===== config.mk =====
export PLATFORM = asap7
export DESIGN_NAME = tgate_bus_reader
export DESIGN_NICKNAME = d
export VERILOG_FILES = /design/src/rtl/tgate_bus_reader.sv
export SDC_FILE = /design/constraint.sdc
export NUM_CORES = 1
export LEC_CHECK = 0
export BUFFER_PORTS_ARGS = -buffer_cell BUFx2_ASAP7_75t_R
export CORE_MARGIN = 1
export CORE_UTILIZATION = 49
export CORNER = BC
export CTS_CLUSTER_SIZE = 10
export DETAILED_ROUTE_END_ITERATION = 16
export PLACE_DENSITY = 0.8
export SETUP_SLACK_MARGIN = 10.0
export SYNTH_ARGS = -nofsm -noshare
export SYNTH_HDL_FRONTEND = slang
export SYNTH_SLANG_ARGS = --single-unit

===== constraint.sdc =====
# times in ps, capacitances in fF
create_clock -name clk -period 230 [get_ports clk]
set_clock_uncertainty 20 [all_clocks]
set_input_delay 46 -clock clk [delete_from_list [all_inputs] [get_ports clk]]
set_output_delay 46 -clock clk [all_outputs]
set_load 0.5 [all_outputs]

===== src/rtl/tgate_bus_reader.sv =====
// tgate_bus_reader: break-before-make read sequencer for TGATE drivers sharing one net.
// Define TGATE_RD_KEEPER_EN to keep the last successfully read source selected between reads.
module tgate_bus_reader #(
    parameter int NUM_SRC    = 8,
    parameter int DATA_W     = 8,
    parameter int DEAD_CYC   = 2,
    parameter int SETTLE_CYC = 3,
    localparam int SRC_W     = (NUM_SRC > 1) ? $clog2(NUM_SRC) : 1
) (
    input  logic              clk,
    input  logic              resetb,
    input  logic              req_valid,
    input  logic [SRC_W-1:0]  req_src,
    output logic              req_ready,
    output logic [NUM_SRC-1:0] sel,
    output logic [NUM_SRC-1:0] selb,
    input  logic [DATA_W-1:0] bus_in,
    output logic              rd_valid,
    input  logic              rd_ready,
    output logic [DATA_W-1:0] rd_data,
    output logic              rd_err
);
    localparam int MAX_CYC = (DEAD_CYC > SETTLE_CYC) ? DEAD_CYC : SETTLE_CYC;
    localparam int CNT_W   = $clog2(MAX_CYC + 1);
`ifdef TGATE_RD_KEEPER_EN
    localparam bit KEEP = 1'b1;
`else
    localparam bit KEEP = 1'b0;
`endif

    typedef enum logic [1:0] {IDLE, BREAK, DRIVE, HOLD} state_t;

    state_t            state_q, state_d;
    logic [SRC_W-1:0]  src_q, src_d;
    logic [CNT_W-1:0]  cnt_q, cnt_d;
    logic [DATA_W-1:0] rd_data_q, rd_data_d;
    logic              rd_err_q, rd_err_d;
    logic              keep_vld_q, keep_vld_d;
    logic [SRC_W-1:0]  keep_idx_q, keep_idx_d;
    logic              err_req;
    logic              sel_on;
    logic [SRC_W-1:0]  sel_idx;

    assign err_req = 32'(req_src) >= NUM_SRC;

    always_comb begin
        state_d    = state_q;
        src_d      = src_q;
        cnt_d      = cnt_q;
        rd_data_d  = rd_data_q;
        rd_err_d   = rd_err_q;
        keep_vld_d = keep_vld_q;
        keep_idx_d = keep_idx_q;
        case (state_q)
            IDLE: if (req_valid) begin
                src_d     = req_src;
                rd_data_d = '0;
                rd_err_d  = err_req;
                cnt_d     = '0;
                if (err_req) begin
                    state_d = HOLD;
                end else if (KEEP && keep_vld_q && keep_idx_q == req_src) begin
                    // Same source already driving the net: no break needed.
                    state_d = DRIVE;
                    cnt_d   = CNT_W'(SETTLE_CYC - 1);
                end else begin
                    state_d = BREAK;
                    cnt_d   = CNT_W'(DEAD_CYC - 1);
                end
            end
            BREAK: if (cnt_q == '0) begin
                state_d = DRIVE;
                cnt_d   = CNT_W'(SETTLE_CYC - 1);
            end else begin
                cnt_d = cnt_q - CNT_W'(1);
            end
            DRIVE: if (cnt_q == '0) begin
                state_d    = HOLD;
                rd_data_d  = bus_in;
                keep_vld_d = 1'b1;
                keep_idx_d = src_q;
            end else begin
                cnt_d = cnt_q - CNT_W'(1);
            end
            HOLD: if (rd_ready) state_d = IDLE;
            default: state_d = IDLE;
        endcase
    end

    always_ff @(posedge clk or negedge resetb) begin
        if (!resetb) begin
            state_q    <= IDLE;
            src_q      <= '0;
            cnt_q      <= '0;
            rd_data_q  <= '0;
            rd_err_q   <= 1'b0;
            keep_vld_q <= 1'b0;
            keep_idx_q <= '0;
        end else begin
            state_q    <= state_d;
            src_q      <= src_d;
            cnt_q      <= cnt_d;
            rd_data_q  <= rd_data_d;
            rd_err_q   <= rd_err_d;
            keep_vld_q <= keep_vld_d;
            keep_idx_q <= keep_idx_d;
        end
    end

    // Selects decode straight from flopped state so reset drops them without a clock.
    always_comb begin
        sel_idx = (state_q == DRIVE) ? src_q : keep_idx_q;
        sel_on  = (state_q == DRIVE) ||
                  (KEEP && keep_vld_q && (state_q == IDLE || state_q == HOLD));
        sel     = '0;
        for (int i = 0; i < NUM_SRC; i++) sel[i] = sel_on && (sel_idx == SRC_W'(i));
    end

    assign selb      = ~sel;
    assign req_ready = state_q == IDLE;
    assign rd_valid  = state_q == HOLD;
    assign rd_data   = rd_data_q;
    assign rd_err    = rd_err_q;

`ifndef SYNTHESIS
    a_sel_onehot0: assert property (@(posedge clk) disable iff (!resetb) $onehot0(sel));
    a_selb_comp: assert property (@(posedge clk) disable iff (!resetb) selb == ~sel);
`endif
endmodule


# After elaboration in Yosys (flattened, before gate mapping)
# Cells that the tools add are included.
# word_totals
regBits	18
mem_count	0
inputBits	15
word_cells	52
ram_bits	0
latch_bits	0
output_inout_bits	27
rom_bits	0
# classes
n_eq_ne	15
mux	12
add_sub_neg	1
multipliers	0
reduce_logical	18
shifts	0
n_lt_le_gt_ge	0
n_div	0
bitwise	1
# ops
cell	count
$mux W8	2
$pmux W8 S2	1
$eq A3 B3 Y1 const B	4
$mux W2	6
$logic_and A1 B1 Y1	8
$not A8 Y8	1
$pmux W2 S4	1
$eq A3 B2 Y1 const B	2
$ne A2 B2 Y1 const B	3
$pmux W2 S3	1
$reduce_and A3 Y1	2
$eq A2 B2 Y1 const B	2
$logic_not A2 Y1	2
$ne A2 B1 Y1 const B	2
$reduce_and A2 Y1	2
$reduce_and A4 Y1	1
$eq A3 B1 Y1 const B	1
$logic_not A3 Y1	1
$mux W3	1
$reduce_bool A3 Y1	1
$eq A2 B1 Y1 const B	1
$reduce_bool A2 Y1	1
$sub A2 B1 Y2 const B	1

# Logic depth before layout (Yosys ltp)
# Gate-level depths: netlist of the first run.
# logic_depth
ltp_word	5
mapped_depth	4
depth_no_buf	3

# Least setup slack after synthesis of the first run
# OpenSTA, ideal clock, no wires.
# synth_timing
kind	reg2out
start	register state_q[1]
end	output port selb[2]
path_buffers	1
arrival_time_ps	130.2
required_ps	164.0
slack_ps	33.8
stages_incl_launch_ff	4
cell_sequence	DFFASRHQNx1 > BUFx6f > OR3x2 > OR3x2
# synth_via
elab_chain_len	5
# synth_rtl
element	line_no	rtl
start, declared	33	state_t state_q, state_d;
start signal, assigned	100	state_q <= state_d;
$eq A2 B2 Y1 (*)	112, 113	
$mux W3	112	sel_idx = (state_q == DRIVE) ? src_q : keep_idx_q;
$eq A3 B2 Y1	116	for (int i = 0; i < NUM_SRC; i++) sel[i] = sel_on && (sel_idx == SRC_W'(i));
$logic_and A1 B1 Y1 (*)	116	
$not A8 Y8 (*)	119	assign selb = ~sel;
end, declared	16	output logic [NUM_SRC-1:0] selb,
# Every way passes the cells marked *; elsewhere a longest branch is shown, timed or not.

# Worst setup path in the final report of the first run
# layout_timing
start	register state_q[0]
end	output port selb[2]
# Same word-level chain as after synthesis.

==> flow_summary.html, run 1 <==
<table>
<tr><th>Metric</th><th>Value</th></tr>
<tr><th colspan="2">STA</th></tr>
<tr><td>Fmax achieved</td><td>4380 MHz</td></tr>
<tr><td>Final critical-path required period</td><td>approximately 230 ps</td></tr>
<tr><td>Final setup vio count</td><td>0</td></tr>
<tr><td>Max Slew Vio Count</td><td>0</td></tr>
<tr><td>Unrepaired setup endpoints after global routing</td><td>true</td></tr>
<tr><td>Worst setup margin</td><td>1.80 ps</td></tr>
<tr><td>Slew at the pin closest to its max-slew limit</td><td>58.3 ps</td></tr>
<tr><td>Period utilization</td><td>between 90% and 100%</td></tr>
<tr><td>Number of hold-slack violations in the final timing report</td><td>0</td></tr>
<tr><td>Worst rel slew slack</td><td>approximately 82%</td></tr>
<tr><td>Worst hold slack across all endpoints</td><td>5.49 ps</td></tr>
<tr><th colspan="2">Clock network</th></tr>
<tr><td>Number of buffers on the longest clock path</td><td>2</td></tr>
<tr><td>Sink Count</td><td>15</td></tr>
<tr><td>Reg clk slew, reported paths</td><td>20 ps</td></tr>
<tr><td>Number of buffers inserted during clock tree synthesis</td><td>3</td></tr>
<tr><td>Insertion delay to the later sink of the worst-skew pair</td><td>32 ps</td></tr>
<tr><td>Clock root buffer</td><td>BUFx2</td></tr>
<tr><td>CTS tree</td><td>done</td></tr>
<tr><td>H-tree depth reported by CTS</td><td>1</td></tr>
<tr><th colspan="2">Power</th></tr>
<tr><td>Worst ir drop on vdd</td><td>0.0145 V</td></tr>
<tr><td>Static power due to leakage</td><td>10.6 nW</td></tr>
<tr><td>Pwr/cell area</td><td>~36,000 nW/um2</td></tr>
<tr><th colspan="2">Logic synthesis</th></tr>
<tr><td>Cell count after synthesis</td><td>97</td></tr>
<tr><td>Post-synthesis simple-gate area fraction</td><td>24.8%</td></tr>
<tr><td>Mean instance size in the synthesized netlist</td><td>0.139 um2</td></tr>
<tr><td>Number of synthesized register bits</td><td>15</td></tr>
<tr><td>Yosys warning total</td><td>1</td></tr>
<tr><td>Adder-cell share of the synthesized area</td><td>0%</td></tr>
<tr><td>Synthesized-area fraction occupied by ao, oa, aoi and oai cells</td><td>22.0%</td></tr>
<tr><td>Area share of xor/xnor cells in the synthesized design</td><td>0%</td></tr>
<tr><td>Combinational family with the most area after synthesis</td><td>simple AND/OR/NAND/NOR gates</td></tr>
<tr><td>Post-synthesis instance area</td><td>13.5 um2</td></tr>
<tr><td>Proportion of synthesized chip area in sequential cells</td><td>42.3%</td></tr>
<tr><td>Synth cell types</td><td>28</td></tr>
<tr><th colspan="2">Worst setup path</th></tr>
<tr><td>Cell type of the slowest stage on the worst timing path</td><td>DFFASRHQNx1</td></tr>
<tr><td>Element type at the critical path start</td><td>flip-flop</td></tr>
<tr><td>Critical R2R Capture</td><td>rd_data[6]$_DFFE_PN0P_</td></tr>
<tr><td>Worst R2R Setup Slack</td><td>35 ps</td></tr>
<tr><td>CP Cell Sequence</td><td>INVx2 -&gt; OR3x2 -&gt; OR3x2 -&gt; BUFx3</td></tr>
<tr><td>CP Data Arrival Time</td><td>~160 ps</td></tr>
<tr><td>Largest stage delay, worst path</td><td>54 ps</td></tr>
<tr><td>Crit-path leading delay family</td><td>simple AND/OR/NAND/NOR gates</td></tr>
<tr><td>Largest driver fanout on the critical path</td><td>5</td></tr>
<tr><td>Number of cells traversed by the worst register-to-register path</td><td>4</td></tr>
<tr><td>Crit Reg-Reg Startpoint</td><td>state_q[0]$_DFFE_PN0P_</td></tr>
<tr><td>Buffers and inverters on the worst path</td><td>2</td></tr>
<tr><td>Required @ worst endpoint</td><td>164 ps</td></tr>
<tr><td>Crit. End Element</td><td>primary output</td></tr>
<tr><td>WS Path Type</td><td>flip-flop to primary output</td></tr>
<tr><td>Dominant cell type by count on the critical path</td><td>OR3x2</td></tr>
<tr><th colspan="2">Cells and area</th></tr>
<tr><td>Finished layout cell area</td><td>approximately 19 um2</td></tr>
<tr><td>Net total in the final layout</td><td>178</td></tr>
<tr><td>Most frequent cells in the layout</td><td>BUFx2 (33), BUFx3 (23), DFFASRHQNx1 (15), TIEHIx1 (15), INVx1 (13)</td></tr>
<tr><td>Non-filler cells, final</td><td>200</td></tr>
<tr><td>N_diodes</td><td>0</td></tr>
<tr><td>Relative area change from synthesis to final layout</td><td>44.2%</td></tr>
<tr><td>Fraction of layout instances using a drive strength above 1</td><td>53.7%</td></tr>
<tr><td>Leading cell type in the layout, fill and taps excluded</td><td>BUFx2</td></tr>
<tr><th colspan="2">Routing</th></tr>
<tr><td>Wire length per cell after detailed routing</td><td>1.54 um</td></tr>
<tr><td>Total wire length</td><td>307 um</td></tr>
<tr><td>Via count</td><td>1,170</td></tr>
<tr><td>Avg Vias per Cell</td><td>5.85</td></tr>
<tr><td>Count of nets left with antenna violations after detail routing</td><td>0</td></tr>
<tr><td>DRC Markers</td><td>0</td></tr>
<tr><td>Iteration-0 DRC count of the detailed router</td><td>21</td></tr>
<tr><td>DRT Pass-1 Iters</td><td>3</td></tr>
<tr><th colspan="2">Placed design</th></tr>
<tr><td>Post-DP Area</td><td>17.7 um2</td></tr>
<tr><td>GPL Wtd Cong</td><td>0.482</td></tr>
<tr><td>Sum of net half-perimeters after detailed placement</td><td>approximately 230 um</td></tr>
<tr><td>Number of cells after detailed placement</td><td>186</td></tr>
<tr><td>Count of input and output buffers</td><td>40</td></tr>
<tr><td>Setup slack after placement</td><td>34.8 ps</td></tr>
<tr><th colspan="2">Global routing</th></tr>
<tr><td>Vias in the first global route</td><td>1,167</td></tr>
<tr><td>Overflow after GRT</td><td>0</td></tr>
<tr><td>Global-route wire length before repair</td><td>a little under 500 um</td></tr>
<tr><td>All-Layer GR Usage</td><td>under 10%</td></tr>
<tr><td>Pin count of the biggest net entering global routing</td><td>16</td></tr>
<tr><th colspan="2">Outcome</th></tr>
<tr><td>Outcome</td><td>complete, no violations</td></tr>
<tr><th colspan="2">Floorplan</th></tr>
<tr><td>CORE AREA</td><td>26.6 um2</td></tr>
<tr><td>Ports placed on the boundary</td><td>42</td></tr>
<tr><td>Die width</td><td>7.24 um</td></tr>
<tr><td>Die ar.</td><td>52.4 um2</td></tr>
<tr><td>Number of placement rows</td><td>19</td></tr>
<tr><td>Initial core utilization</td><td>50.6%</td></tr>
<tr><td>Vertical die dimension</td><td>7.24 um</td></tr>
<tr><th colspan="2">Hold path</th></tr>
<tr><td>Worst hold path cell count</td><td>2</td></tr>
<tr><td>Hold Path End</td><td>src_q[2]$_DFFE_PN0P_</td></tr>
<tr><td>Worst Hold Class</td><td>primary input to flip-flop</td></tr>
<tr><td>Hold Path Origin</td><td>req_src[2]</td></tr>
<tr><th colspan="2">Flow run</th></tr>
<tr><td>Number of maximum-capacitance violations</td><td>0</td></tr>
</table>
timing repair:
action                                 CTS  global route
setup endpoints to repair               13            15
gates resized for setup                  6             8
endpoints found under the hold margin   15             0
pin swaps                                4            10
setup buffers                            7             2
hold buffers                             1             0
where the power goes:
group,internal (mW),switching [mW],total (mW)
Clock,0.0468,0.0327,0.0795
Combinational,0.226,0.207,0.434
Sequential,0.158,0.0371,0.195
cell usage after synthesis, drive strengths merged:
| cell type | number | area [um2] |
|---|---|---|
| DFFASRHQN | 15 | 5.69 |
| AND4 | 2 | 0.204 |
| AOI211 | 1 | 0.175 |
| OR4 | 2 | 0.204 |
| INV | 15 | 0.685 |
| NOR2 | 5 | 0.437 |
| NAND3 | 1 | 0.160 |
| AND2 | 6 | 0.525 |
| AOI21 | 2 | 0.233 |
| AO21 | 7 | 0.612 |
| NAND2 | 4 | 0.408 |
| OA31 | 2 | 0.437 |
| AO211 | 1 | 0.233 |
| AO32 | 8 | 1.05 |
| OA21 | 1 | 0.102 |
| AND3 | 8 | 0.700 |
| TIELO | 1 | 0.0437 |
| OR2 | 2 | 0.204 |
| TIEHI | 1 | 0.0437 |
| OAI21 | 1 | 0.117 |
| BUF | 7 | 0.700 |
| OR3 | 5 | 0.496 |
cell type report:
type | count | area, um2
timing repair buffer | 54 | 4.34
fill | 144 | 7.19
sequential | 15 | 5.69
multi-input combinational | 58 | 6.43
inverter | 15 | 0.685
clock buffer | 4 | 0.452
tie | 16 | 0.700
tap | 38 | 1.11
registers in the layout, indices dropped and copies added (netlist names):
signal	count
state_q	2
rd_data	8
src_q	3
cnt_q	2
logic make-up after synthesis:
kind of cell,after synthesis
compound gates,23
buf+inv,22
simple gates,35
other cells,2
flops,15
metal layers:
layer | up-vias | global-route usage, % | share of wire [%] | wire [um]
M6 | 0 | 0 | 0 | 0
M5 | 0 | 3.99 | 8.1 | 25
M2 | 601 | 14.1 | 30 | 92
M7 | - | 0 | 0 | 0
M4 | 32 | 2.03 | 9.8 | 30
M1 | 445 | - | - | -
M3 | 92 | 15.0 | 51 | 158
worst max-delay path by stage:
stage                                 startpoint  cells past startpoint                endpoint
after floorplan           state_q[1]$_DFFE_PN0P_                      3                 selb[2]
after detailed placement  state_q[0]$_DFFE_PN0P_                      4  rd_data[6]$_DFFE_PN0P_
after global placement    state_q[0]$_DFFE_PN0P_                      4  rd_data[4]$_DFFE_PN0P_
after global routing      state_q[0]$_DFFE_PN0P_                      4                 selb[2]
after CTS                 state_q[0]$_DFFE_PN0P_                      4                 selb[2]
final                     state_q[0]$_DFFE_PN0P_                      4                 selb[2]
worst register-to-register path: stages (launching register included):
cell         delay (ps)
DFFASRHQNx1          54
BUFx3                31
NAND3x1              19
OA31x2               33
AO32x2               26
stage by stage:
stage	setup TNS [ps]	utilization, %	power [mW]
finish	0	73.0	0.708
global route	-2.34	73.0	0.732
CTS	0	71.7	0.690
detailed placement	0	66.7	0.568
global placement	0	66.7	0.561
floorplan	0	-	0.497
No activity file was read; power rests on OpenSTA's default activity.
==> run 2, diff against run 1 <==
--- a/config.mk
+++ b/config.mk
@@ -5,13 +5,15 @@
 export SDC_FILE = /design/constraint.sdc
 export NUM_CORES = 1
 export LEC_CHECK = 0
+export ABC_AREA = 1
 export BUFFER_PORTS_ARGS = -buffer_cell BUFx2_ASAP7_75t_R
+export CORE_ASPECT_RATIO = 2
 export CORE_MARGIN = 1
-export CORE_UTILIZATION = 49
+export CORE_UTILIZATION = 53
 export CORNER = BC
 export CTS_CLUSTER_SIZE = 10
 export DETAILED_ROUTE_END_ITERATION = 16
-export PLACE_DENSITY = 0.8
+export PLACE_DENSITY = 0.81
 export SETUP_SLACK_MARGIN = 10.0
 export SYNTH_ARGS = -nofsm -noshare
 export SYNTH_HDL_FRONTEND = slang
==> flow_summary.html, run 2 <==
<table>
<tr><th>Metric</th><th>Value</th></tr>
<tr><th colspan="2">Clock network</th></tr>
<tr><td>Number of buffers on the longest clock path</td><td>2 (unchanged)</td></tr>
<tr><td>Reg clk slew, reported paths</td><td>24 ps (+4 ps)</td></tr>
<tr><td>Number of buffers inserted during clock tree synthesis</td><td>3 (unchanged)</td></tr>
<tr><td>Insertion delay to the later sink of the worst-skew pair</td><td>33 ps (about the same)</td></tr>
<tr><td>H-tree depth reported by CTS</td><td>1 (unchanged)</td></tr>
<tr><td>Sink Count</td><td>17 (+2)</td></tr>
<tr><td>Clock root buffer</td><td>BUFx2</td></tr>
<tr><td>CTS tree</td><td>done</td></tr>
<tr><th colspan="2">Hold path</th></tr>
<tr><td>Worst Hold Class</td><td>primary input to flip-flop</td></tr>
<tr><td>Hold Path End</td><td>src_q[1]$_DFFE_PN0P_</td></tr>
<tr><td>Hold Path Origin</td><td>req_src[1]</td></tr>
<tr><td>Worst hold path cell count</td><td>2 (unchanged)</td></tr>
<tr><th colspan="2">Global routing</th></tr>
<tr><td>Overflow after GRT</td><td>0 (unchanged)</td></tr>
<tr><td>Vias in the first global route</td><td>1,650 (+41%)</td></tr>
<tr><td>Pin count of the biggest net entering global routing</td><td>18 (+2)</td></tr>
<tr><td>All-Layer GR Usage</td><td>8.67% (+1.5 points)</td></tr>
<tr><td>Global-route wire length before repair</td><td>743 um (+54%)</td></tr>
<tr><th colspan="2">STA</th></tr>
<tr><td>Fmax achieved</td><td>3820 MHz (-13%)</td></tr>
<tr><td>Worst hold slack across all endpoints</td><td>2.90 ps (-2.59 ps)</td></tr>
<tr><td>Worst rel slew slack</td><td>82.6% (+0.77 points)</td></tr>
<tr><td>Slew at the pin closest to its max-slew limit</td><td>55.8 ps (-2.48 ps)</td></tr>
<tr><td>Period utilization</td><td>114% (+14 points)</td></tr>
<tr><td>Max Slew Vio Count</td><td>0 (unchanged)</td></tr>
<tr><td>Unrepaired setup endpoints after global routing</td><td>true</td></tr>
<tr><td>Final critical-path required period</td><td>261 ps (+33.3 ps)</td></tr>
<tr><td>Final setup vio count</td><td>16 (+16)</td></tr>
<tr><td>Number of hold-slack violations in the final timing report</td><td>0 (unchanged)</td></tr>
<tr><td>Worst setup margin</td><td>-31.5 ps (-33.3 ps)</td></tr>
<tr><th colspan="2">Cells and area</th></tr>
<tr><td>Net total in the final layout</td><td>251 (+41%)</td></tr>
<tr><td>N_diodes</td><td>0 (unchanged)</td></tr>
<tr><td>Fraction of layout instances using a drive strength above 1</td><td>43.0% (-11 points)</td></tr>
<tr><td>Finished layout cell area</td><td>29.0 um2 (+49%)</td></tr>
<tr><td>Most frequent cells in the layout</td><td>NAND2x1 (35), BUFx3 (31), BUFx2 (30)</td></tr>
<tr><td>Max reg flops</td><td>8 (unchanged)</td></tr>
<tr><td>Leading cell type in the layout, fill and taps excluded</td><td>NAND2x1</td></tr>
<tr><td>Relative area change from synthesis to final layout</td><td>49.2%</td></tr>
<tr><th colspan="2">Worst setup path</th></tr>
<tr><td>CP Data Arrival Time</td><td>195 ps (+33 ps)</td></tr>
<tr><td>Element type at the critical path start</td><td>flip-flop</td></tr>
<tr><td>Required @ worst endpoint</td><td>164 ps (about the same)</td></tr>
<tr><td>Crit Reg-Reg Startpoint</td><td>state_q[0]$_DFFE_PN0P_</td></tr>
<tr><td>Largest driver fanout on the critical path</td><td>5 (unchanged)</td></tr>
<tr><td>Crit. End Element</td><td>primary output</td></tr>
<tr><td>Critical R2R Capture</td><td>src_q[2]$_DFFE_PN0P_</td></tr>
<tr><td>Number of cells traversed by the worst register-to-register path</td><td>9 (+5)</td></tr>
<tr><td>WS Path Type</td><td>flip-flop to primary output</td></tr>
<tr><td>Worst R2R Setup Slack</td><td>13 ps (-21 ps)</td></tr>
<tr><th colspan="2">Outcome</th></tr>
<tr><td>Violations in the final reports</td><td>negative setup slack</td></tr>
<tr><td>Outcome</td><td>finished with violations</td></tr>
<tr><th colspan="2">Floorplan</th></tr>
<tr><td>Ports placed on the boundary</td><td>42 (unchanged)</td></tr>
<tr><td>Initial core utilization</td><td>55.1% (+4.5 points)</td></tr>
<tr><td>Die ar.</td><td>66.3 um2 (+27%)</td></tr>
<tr><td>Vertical die dimension</td><td>10.6 um (+46%)</td></tr>
<tr><td>Number of placement rows</td><td>31 (+12)</td></tr>
<tr><td>CORE AREA</td><td>35.3 um2 (+33%)</td></tr>
<tr><td>Die width</td><td>6.28 um (-13%)</td></tr>
<tr><th colspan="2">Power</th></tr>
<tr><td>Power share of the sequential group</td><td>16.9% (-11 points)</td></tr>
<tr><td>Static power due to leakage</td><td>17.2 nW (+62%)</td></tr>
<tr><td>Comb power frac</td><td>76.0% (+15 points)</td></tr>
<tr><td>Worst ir drop on vdd</td><td>0.0119 V (-18%)</td></tr>
<tr><td>Sw frac</td><td>49.2% (+10 points)</td></tr>
<tr><td>Psw</td><td>0.584 mW (+110%)</td></tr>
<tr><td>Pwr/cell area</td><td>41,000 nW/um2 (+12%)</td></tr>
<tr><td>Clock network fraction of total power</td><td>7.1% (-4.1 points)</td></tr>
<tr><td>Internal portion of total power</td><td>0.605 mW (+40%)</td></tr>
<tr><th colspan="2">Routing</th></tr>
<tr><td>Wl on M2</td><td>128 um (+39%)</td></tr>
<tr><td>Avg Vias per Cell</td><td>5.31 (-9.2%)</td></tr>
<tr><td>M3 WL</td><td>307 um (+94%)</td></tr>
<tr><td>DRC Markers</td><td>0 (unchanged)</td></tr>
<tr><td>Via count</td><td>1,577 (+35%)</td></tr>
<tr><td>Count of nets left with antenna violations after detail routing</td><td>0 (unchanged)</td></tr>
<tr><td>Total wire length</td><td>487 um (+59%)</td></tr>
<tr><td>DRT Pass-1 Iters</td><td>2 (-1)</td></tr>
<tr><td>Routed wl M4</td><td>39 um (+30%)</td></tr>
<tr><td>Wire length per cell after detailed routing</td><td>1.64 um (+6.8%)</td></tr>
<tr><td>Iteration-0 DRC count of the detailed router</td><td>19 (-9.5%)</td></tr>
<tr><th colspan="2">Placed design</th></tr>
<tr><td>Post-DP Area</td><td>25.1 um2 (+41%)</td></tr>
<tr><td>Count of input and output buffers</td><td>40 (unchanged)</td></tr>
<tr><td>GPL Wtd Cong</td><td>0.550 (+14%)</td></tr>
<tr><td>Sum of net half-perimeters after detailed placement</td><td>347 um (+51%)</td></tr>
<tr><th colspan="2">Logic synthesis</th></tr>
<tr><td>Area share of the largest cell type after synthesis</td><td>33.2% (-9.1 points)</td></tr>
<tr><td>Synth cell types</td><td>25 (-11%)</td></tr>
<tr><td>Mean instance size in the synthesized netlist</td><td>0.131 um2 (-5.4%)</td></tr>
<tr><td>Share of flip-flops with an asynchronous set or reset after synthesis</td><td>100% (unchanged)</td></tr>
<tr><td>Number of synthesized register bits</td><td>17 (+2)</td></tr>
<tr><td>Cell count after synthesis</td><td>148 (+53%)</td></tr>
<tr><td>Post-synth top flop</td><td>DFFASRHQNx1</td></tr>
<tr><td>Post-synthesis instance area</td><td>19.4 um2 (+44%)</td></tr>
<tr><td>Largest cells by area after synthesis</td><td>DFFASRHQNx1 (33%), NAND2x1 (17%), NOR3x1 (6.6%), NOR2x1 (6.3%), NAND3x1 (5.8%)</td></tr>
<tr><td>Most numerous cell types in the synthesized netlist</td><td>NAND2x1 (38), DFFASRHQNx1 (17), INVx1 (16), NOR2x1 (14), AND3x1 (9)</td></tr>
<tr><td>Yosys warning total</td><td>1 (unchanged)</td></tr>
<tr><td>Cell taking the most area after synthesis</td><td>DFFASRHQNx1</td></tr>
<tr><td>Most instantiated library cell after synthesis</td><td>NAND2x1</td></tr>
<tr><td>Proportion of synthesized chip area in sequential cells</td><td>33.2% (-9.1 points)</td></tr>
<tr><th colspan="2">Flow run</th></tr>
<tr><td>Number of maximum-capacitance violations</td><td>0 (unchanged)</td></tr>
</table>
-- run 2: cell count changes after synthesis, sizes merged, moves of 3 or more --
cell	delta
AND2	-4
NAND2	+40
NAND3	+6
AO32	-8
OAI21	+4
OR3	-5
INV	+4
NOR2	+13
BUF	-3
NOR3	+8
-- run 2: worst max path at each step --
stage                                       from      end  slack (ps)  cells after the start
after floorplan           state_q[1]$_DFFE_PN0P_  selb[3]          11                      7
after global placement    state_q[1]$_DFFE_PN0P_   sel[0]           2                      6
after detailed placement  state_q[0]$_DFFE_PN0P_  selb[7]          -2                      7
after CTS                 state_q[0]$_DFFE_PN0P_   sel[2]         -29                      7
after global routing      state_q[1]$_DFFE_PN0P_   sel[2]         -38                      8
final                     state_q[0]$_DFFE_PN0P_   sel[2]         -31                      7
-- run 2: kinds of logic (layout without fill, tap and decap cells) --
family | Yosys count | in the layout | synth area share, %
other cells | 2 | 18 | 0.450
xor+xnor | 2 | 2 | 1.65
compound gates | 15 | 15 | 8.33
simple gates | 89 | 91 | 48.7
buf+inv | 23 | 92 | 7.66
flops | 17 | 17 | 33.2
-- run 2: repair_timing --
item	CTS	global route
pin swaps	16	12
hold buffers	1	0
setup endpoints to repair	18	28
hold endpoints to repair	17	0
gates resized for setup	34	9
gates cloned	1	1
setup buffers	16	5
-- run 2: per-stage QoR --
stage                     TNS (ps)  power [mW]  utilization, %  worst slack, ps  instances
after floorplan                  0       0.760               -             11.1        164
after global placement           0       0.860            71.1             1.59        271
after detailed placement     -6.77       0.879            71.1            -2.18        271
after CTS                     -409        1.15            80.9            -29.2        293
after global routing          -574        1.22            82.2            -38.2        297
final                         -475        1.19            82.2            -31.5        297
-- run 2: layout make-up --
class / instances / area (um2)
clock buffer: 4 / 0.452
fill: 169 / 6.27
inverter: 19 / 0.962
multi-input combinational: 108 / 12.2
sequential: 17 / 6.44
tap: 62 / 1.81
tie: 18 / 0.787
timing repair buffer: 69 / 6.37
-- run 2: critical path, cell delays in order (launching register included) --
cell	delay, ps
DFFASRHQNx1	54
BUFx3	21
NAND2x2	14
NAND2x2	11
NAND2x2	17
BUFx6f	19
NOR3x1	10
BUFx3	14
-- run 2: power groups by stage --
stage                     Sequential [mW]  Combinational, mW  Clock [mW]
after floorplan                     0.191              0.569           0
after global placement              0.203              0.657           0
after detailed placement            0.205              0.674           0
after CTS                           0.200              0.867      0.0835
after global routing                0.203              0.934      0.0873
final                               0.201              0.903      0.0847
-- run 2: routing by layer --
| layer | up-vias | share of wire, % | track usage (%) |
|---|---|---|---|
| M5 | 0 | 2.3 | 2.00 |
| M1 | 616 | - | - |
| M7 | - | 0 | 0 |
| M6 | 0 | 0 | 0 |
| M2 | 864 | 26 | 12.6 |
| M3 | 85 | 63 | 23.2 |
| M4 | 12 | 8.0 | 3.08 |
==> run 3, diff against run 2 <==
--- a/config.mk
+++ b/config.mk
@@ -7,7 +7,7 @@
 export LEC_CHECK = 0
 export ABC_AREA = 1
 export BUFFER_PORTS_ARGS = -buffer_cell BUFx2_ASAP7_75t_R
-export CORE_ASPECT_RATIO = 2
+export CORE_ASPECT_RATIO = 0.5
 export CORE_MARGIN = 1
 export CORE_UTILIZATION = 53
 export CORNER = BC
==> flow_summary.html, run 3 (same netlist as run 2, synthesis figures left out) <==
<table>
<tr><th>Metric</th><th>Value</th></tr>
<tr><th colspan="2">Worst setup path</th></tr>
<tr><td>Crit-path leading delay family</td><td>simple AND/OR/NAND/NOR gates</td></tr>
<tr><td>Element type at the critical path start</td><td>flip-flop</td></tr>
<tr><td>Dominant cell type by count on the critical path</td><td>NAND2x2</td></tr>
<tr><td>Cell type of the slowest stage on the worst timing path</td><td>DFFASRHQNx1</td></tr>
<tr><td>Number of cells traversed by the worst register-to-register path</td><td>10 (+1)</td></tr>
<tr><td>WS Path Type</td><td>flip-flop to primary output</td></tr>
<tr><td>Largest driver fanout on the critical path</td><td>5 (unchanged)</td></tr>
<tr><td>Crit. End Element</td><td>primary output</td></tr>
<tr><td>Largest stage delay, worst path</td><td>53 ps (about the same)</td></tr>
<tr><td>Critical R2R Capture</td><td>rd_data[4]$_DFFE_PN0P_</td></tr>
<tr><td>Worst R2R Setup Slack</td><td>6 ps (-7 ps)</td></tr>
<tr><td>Buffers and inverters on the worst path</td><td>4 (+1)</td></tr>
<tr><td>Required @ worst endpoint</td><td>164 ps (about the same)</td></tr>
<tr><td>CP Cell Sequence</td><td>BUFx6f -&gt; INVx6 -&gt; NAND2x2 -&gt; NAND2x2 -&gt; NAND2x2 -&gt; BUFx6f -&gt; NOR2x2 -&gt; NAND2x1 -&gt; BUFx3</td></tr>
<tr><td>CP Data Arrival Time</td><td>200 ps (+4 ps)</td></tr>
<tr><td>Crit Reg-Reg Startpoint</td><td>state_q[0]$_DFFE_PN0P_</td></tr>
<tr><th colspan="2">Cells and area</th></tr>
<tr><td>Net total in the final layout</td><td>251 (unchanged)</td></tr>
<tr><td>Relative area change from synthesis to final layout</td><td>43.4%</td></tr>
<tr><td>Fraction of layout instances using a drive strength above 1</td><td>42.6% (-0.43 points)</td></tr>
<tr><td>Max reg flops</td><td>8 (unchanged)</td></tr>
<tr><td>Fraction of the core area covered by cells at the end of the flow</td><td>80.6% (-1.6 points)</td></tr>
<tr><td>Leading cell type in the layout, fill and taps excluded</td><td>NAND2x1</td></tr>
<tr><td>Final-layout fill cell count</td><td>169 (unchanged)</td></tr>
<tr><td>Storage element area</td><td>6.44 um2 (unchanged)</td></tr>
<tr><td>N_diodes</td><td>0 (unchanged)</td></tr>
<tr><td>Multi-input combinational cell area</td><td>12.0 um2 (-1.4%)</td></tr>
<tr><td>Most frequent cells in the layout</td><td>NAND2x1 (37), BUFx2 (35), BUFx3 (27)</td></tr>
<tr><td>Non-filler cells, final</td><td>265 (-11%)</td></tr>
<tr><th colspan="2">STA</th></tr>
<tr><td>Final critical-path required period</td><td>266 ps (+4.38 ps)</td></tr>
<tr><td>Number of hold-slack violations in the final timing report</td><td>0 (unchanged)</td></tr>
<tr><td>Final setup vio count</td><td>18 (+2)</td></tr>
<tr><td>Worst rel slew slack</td><td>82.2% (-0.36 points)</td></tr>
<tr><td>Worst setup margin</td><td>-35.9 ps (-4.38 ps)</td></tr>
<tr><td>Max Slew Vio Count</td><td>0 (unchanged)</td></tr>
<tr><td>Period utilization</td><td>116% (+1.9 points)</td></tr>
<tr><td>Unrepaired setup endpoints after global routing</td><td>true</td></tr>
<tr><td>Fmax achieved</td><td>3760 MHz (-1.6%)</td></tr>
<tr><td>Slew at the pin closest to its max-slew limit</td><td>57.0 ps (+1.17 ps)</td></tr>
<tr><th colspan="2">Global routing</th></tr>
<tr><td>All-Layer GR Usage</td><td>7.12% (-1.5 points)</td></tr>
<tr><td>M3 usage in global routing</td><td>15.2% (-8.1 points)</td></tr>
<tr><td>Global-route M4 utilization</td><td>3.05% (-0.034 points)</td></tr>
<tr><td>Busiest layer in global routing</td><td>M3</td></tr>
<tr><td>Vias in the first global route</td><td>1,450 (-12%)</td></tr>
<tr><td>Pin count of the biggest net entering global routing</td><td>18 (unchanged)</td></tr>
<tr><td>Fraction of M2 tracks used by global routing</td><td>14.1% (+1.5 points)</td></tr>
<tr><td>Global-route wire length before repair</td><td>620 um (-17%)</td></tr>
<tr><td>Overflow after GRT</td><td>0 (unchanged)</td></tr>
<tr><th colspan="2">Floorplan</th></tr>
<tr><td>Ports placed on the boundary</td><td>42 (unchanged)</td></tr>
<tr><td>Number of placement rows</td><td>15 (-52%)</td></tr>
<tr><td>CORE AREA</td><td>34.6 um2 (-2.0%)</td></tr>
<tr><td>Die width</td><td>10.6 um (+68%)</td></tr>
<tr><td>Die ar.</td><td>66.3 um2 (unchanged)</td></tr>
<tr><td>Vertical die dimension</td><td>6.28 um (-41%)</td></tr>
<tr><td>Initial core utilization</td><td>56.2% (+1.1 points)</td></tr>
<tr><th colspan="2">Hold path</th></tr>
<tr><td>Hold Path Origin</td><td>req_src[0]</td></tr>
<tr><td>Worst hold path cell count</td><td>2 (unchanged)</td></tr>
<tr><td>Worst Hold Class</td><td>primary input to flip-flop</td></tr>
<tr><td>Hold Path End</td><td>src_q[0]$_DFFE_PN0P_</td></tr>
<tr><th colspan="2">Power</th></tr>
<tr><td>Total power after layout</td><td>1.16 mW (-2.1%)</td></tr>
<tr><td>Static power due to leakage</td><td>16.8 nW (-2.4%)</td></tr>
<tr><td>Worst ir drop on vdd</td><td>0.00836 V (-30%)</td></tr>
<tr><td>Pwr/cell area</td><td>41,800 nW/um2 (+1.9%)</td></tr>
<tr><th colspan="2">Placed design</th></tr>
<tr><td>Count of input and output buffers</td><td>40 (unchanged)</td></tr>
<tr><td>Sum of net half-perimeters after detailed placement</td><td>291 um (-16%)</td></tr>
<tr><td>Number of cells after detailed placement</td><td>240 (-11%)</td></tr>
<tr><td>GPL Wtd Cong</td><td>0.515 (-6.5%)</td></tr>
<tr><th colspan="2">Clock network</th></tr>
<tr><td>Reg clk slew, reported paths</td><td>25 ps (about the same)</td></tr>
<tr><td>H-tree depth reported by CTS</td><td>1 (unchanged)</td></tr>
<tr><td>Clock root buffer</td><td>BUFx2</td></tr>
<tr><td>CTS tree</td><td>done</td></tr>
<tr><td>Sink Count</td><td>17 (unchanged)</td></tr>
<tr><td>Number of buffers on the longest clock path</td><td>2 (unchanged)</td></tr>
<tr><td>Insertion delay to the later sink of the worst-skew pair</td><td>34 ps (about the same)</td></tr>
<tr><td>Number of buffers inserted during clock tree synthesis</td><td>3 (unchanged)</td></tr>
<tr><th colspan="2">Outcome</th></tr>
<tr><td>Violations in the final reports</td><td>negative setup slack</td></tr>
<tr><td>Outcome</td><td>finished with violations</td></tr>
<tr><th colspan="2">Routing</th></tr>
<tr><td>Iteration-0 DRC count of the detailed router</td><td>19 (unchanged)</td></tr>
<tr><td>DRC Markers</td><td>0 (unchanged)</td></tr>
<tr><td>Avg Vias per Cell</td><td>5.80 (+9.2%)</td></tr>
<tr><td>Count of nets left with antenna violations after detail routing</td><td>0 (unchanged)</td></tr>
<tr><td>Wire length per cell after detailed routing</td><td>1.55 um (-5.2%)</td></tr>
<tr><td>DRT Pass-1 Iters</td><td>3 (+1)</td></tr>
<tr><td>Via count</td><td>1,536 (-2.6%)</td></tr>
<tr><td>Total wire length</td><td>412 um (-15%)</td></tr>
<tr><th colspan="2">Flow run</th></tr>
<tr><td>Number of maximum-capacitance violations</td><td>0 (unchanged)</td></tr>
</table>
## run 3: how the worst max path moves through the flow
stage,to,startpoint,slack (ps),depth (start not counted)
after floorplan,selb[3],state_q[1]$_DFFE_PN0P_,11,7
after global placement,sel[0],state_q[1]$_DFFE_PN0P_,-3,6
after detailed placement,sel[0],state_q[1]$_DFFE_PN0P_,-5,6
after CTS,selb[3],state_q[1]$_DFFE_PN0P_,-31,9
after global routing,selb[3],state_q[1]$_DFFE_PN0P_,-42,9
final,selb[3],state_q[1]$_DFFE_PN0P_,-36,9
## run 3: power breakdown
group,switching (mW),internal (mW)
clock network,0.0364,0.0469
registers,0.0365,0.157
logic,0.486,0.400
## run 3: cell type report
type | instances | share of cell area, %
tie cells | 18 | 2.83
flip-flops and latches | 17 | 23.1
well taps | 30 | 3.14
clock buffers | 4 | 1.62
multi-input cells | 108 | 43.0
repair buffers | 69 | 22.8
inverters | 19 | 3.46
## run 3: per-layer routing
layer  vias up  wire (um)  part of all wire, %
M1         616          -                    -
M3          84        213                   52
M5           0         14                  3.4
M7           -          0                    0
M2         819        136                   33
M6           0          0                    0
M4          17         47                   11
## run 3: what timing repair did
action,in CTS,in global routing
setup buffers,7,10
endpoints found under the hold margin,17,0
gates resized for setup,14,14
gates cloned,2,2
setup endpoints to repair,20,25
hold buffers,1,0
pin swaps,6,13
## run 3: per-stage QoR
stage	hold WS [ps]	TNS (ps)	worst slack (ps)	cell area (um2)
finish	1.60	-510	-35.9	27.8
global route	0.532	-611	-42.1	27.8
CTS	2.32	-439	-31.4	26.1
detailed placement	25.0	-16.8	-4.94	24.2
global placement	25.0	-7.33	-3.49	24.2
floorplan	9.10	0	11.1	20.1
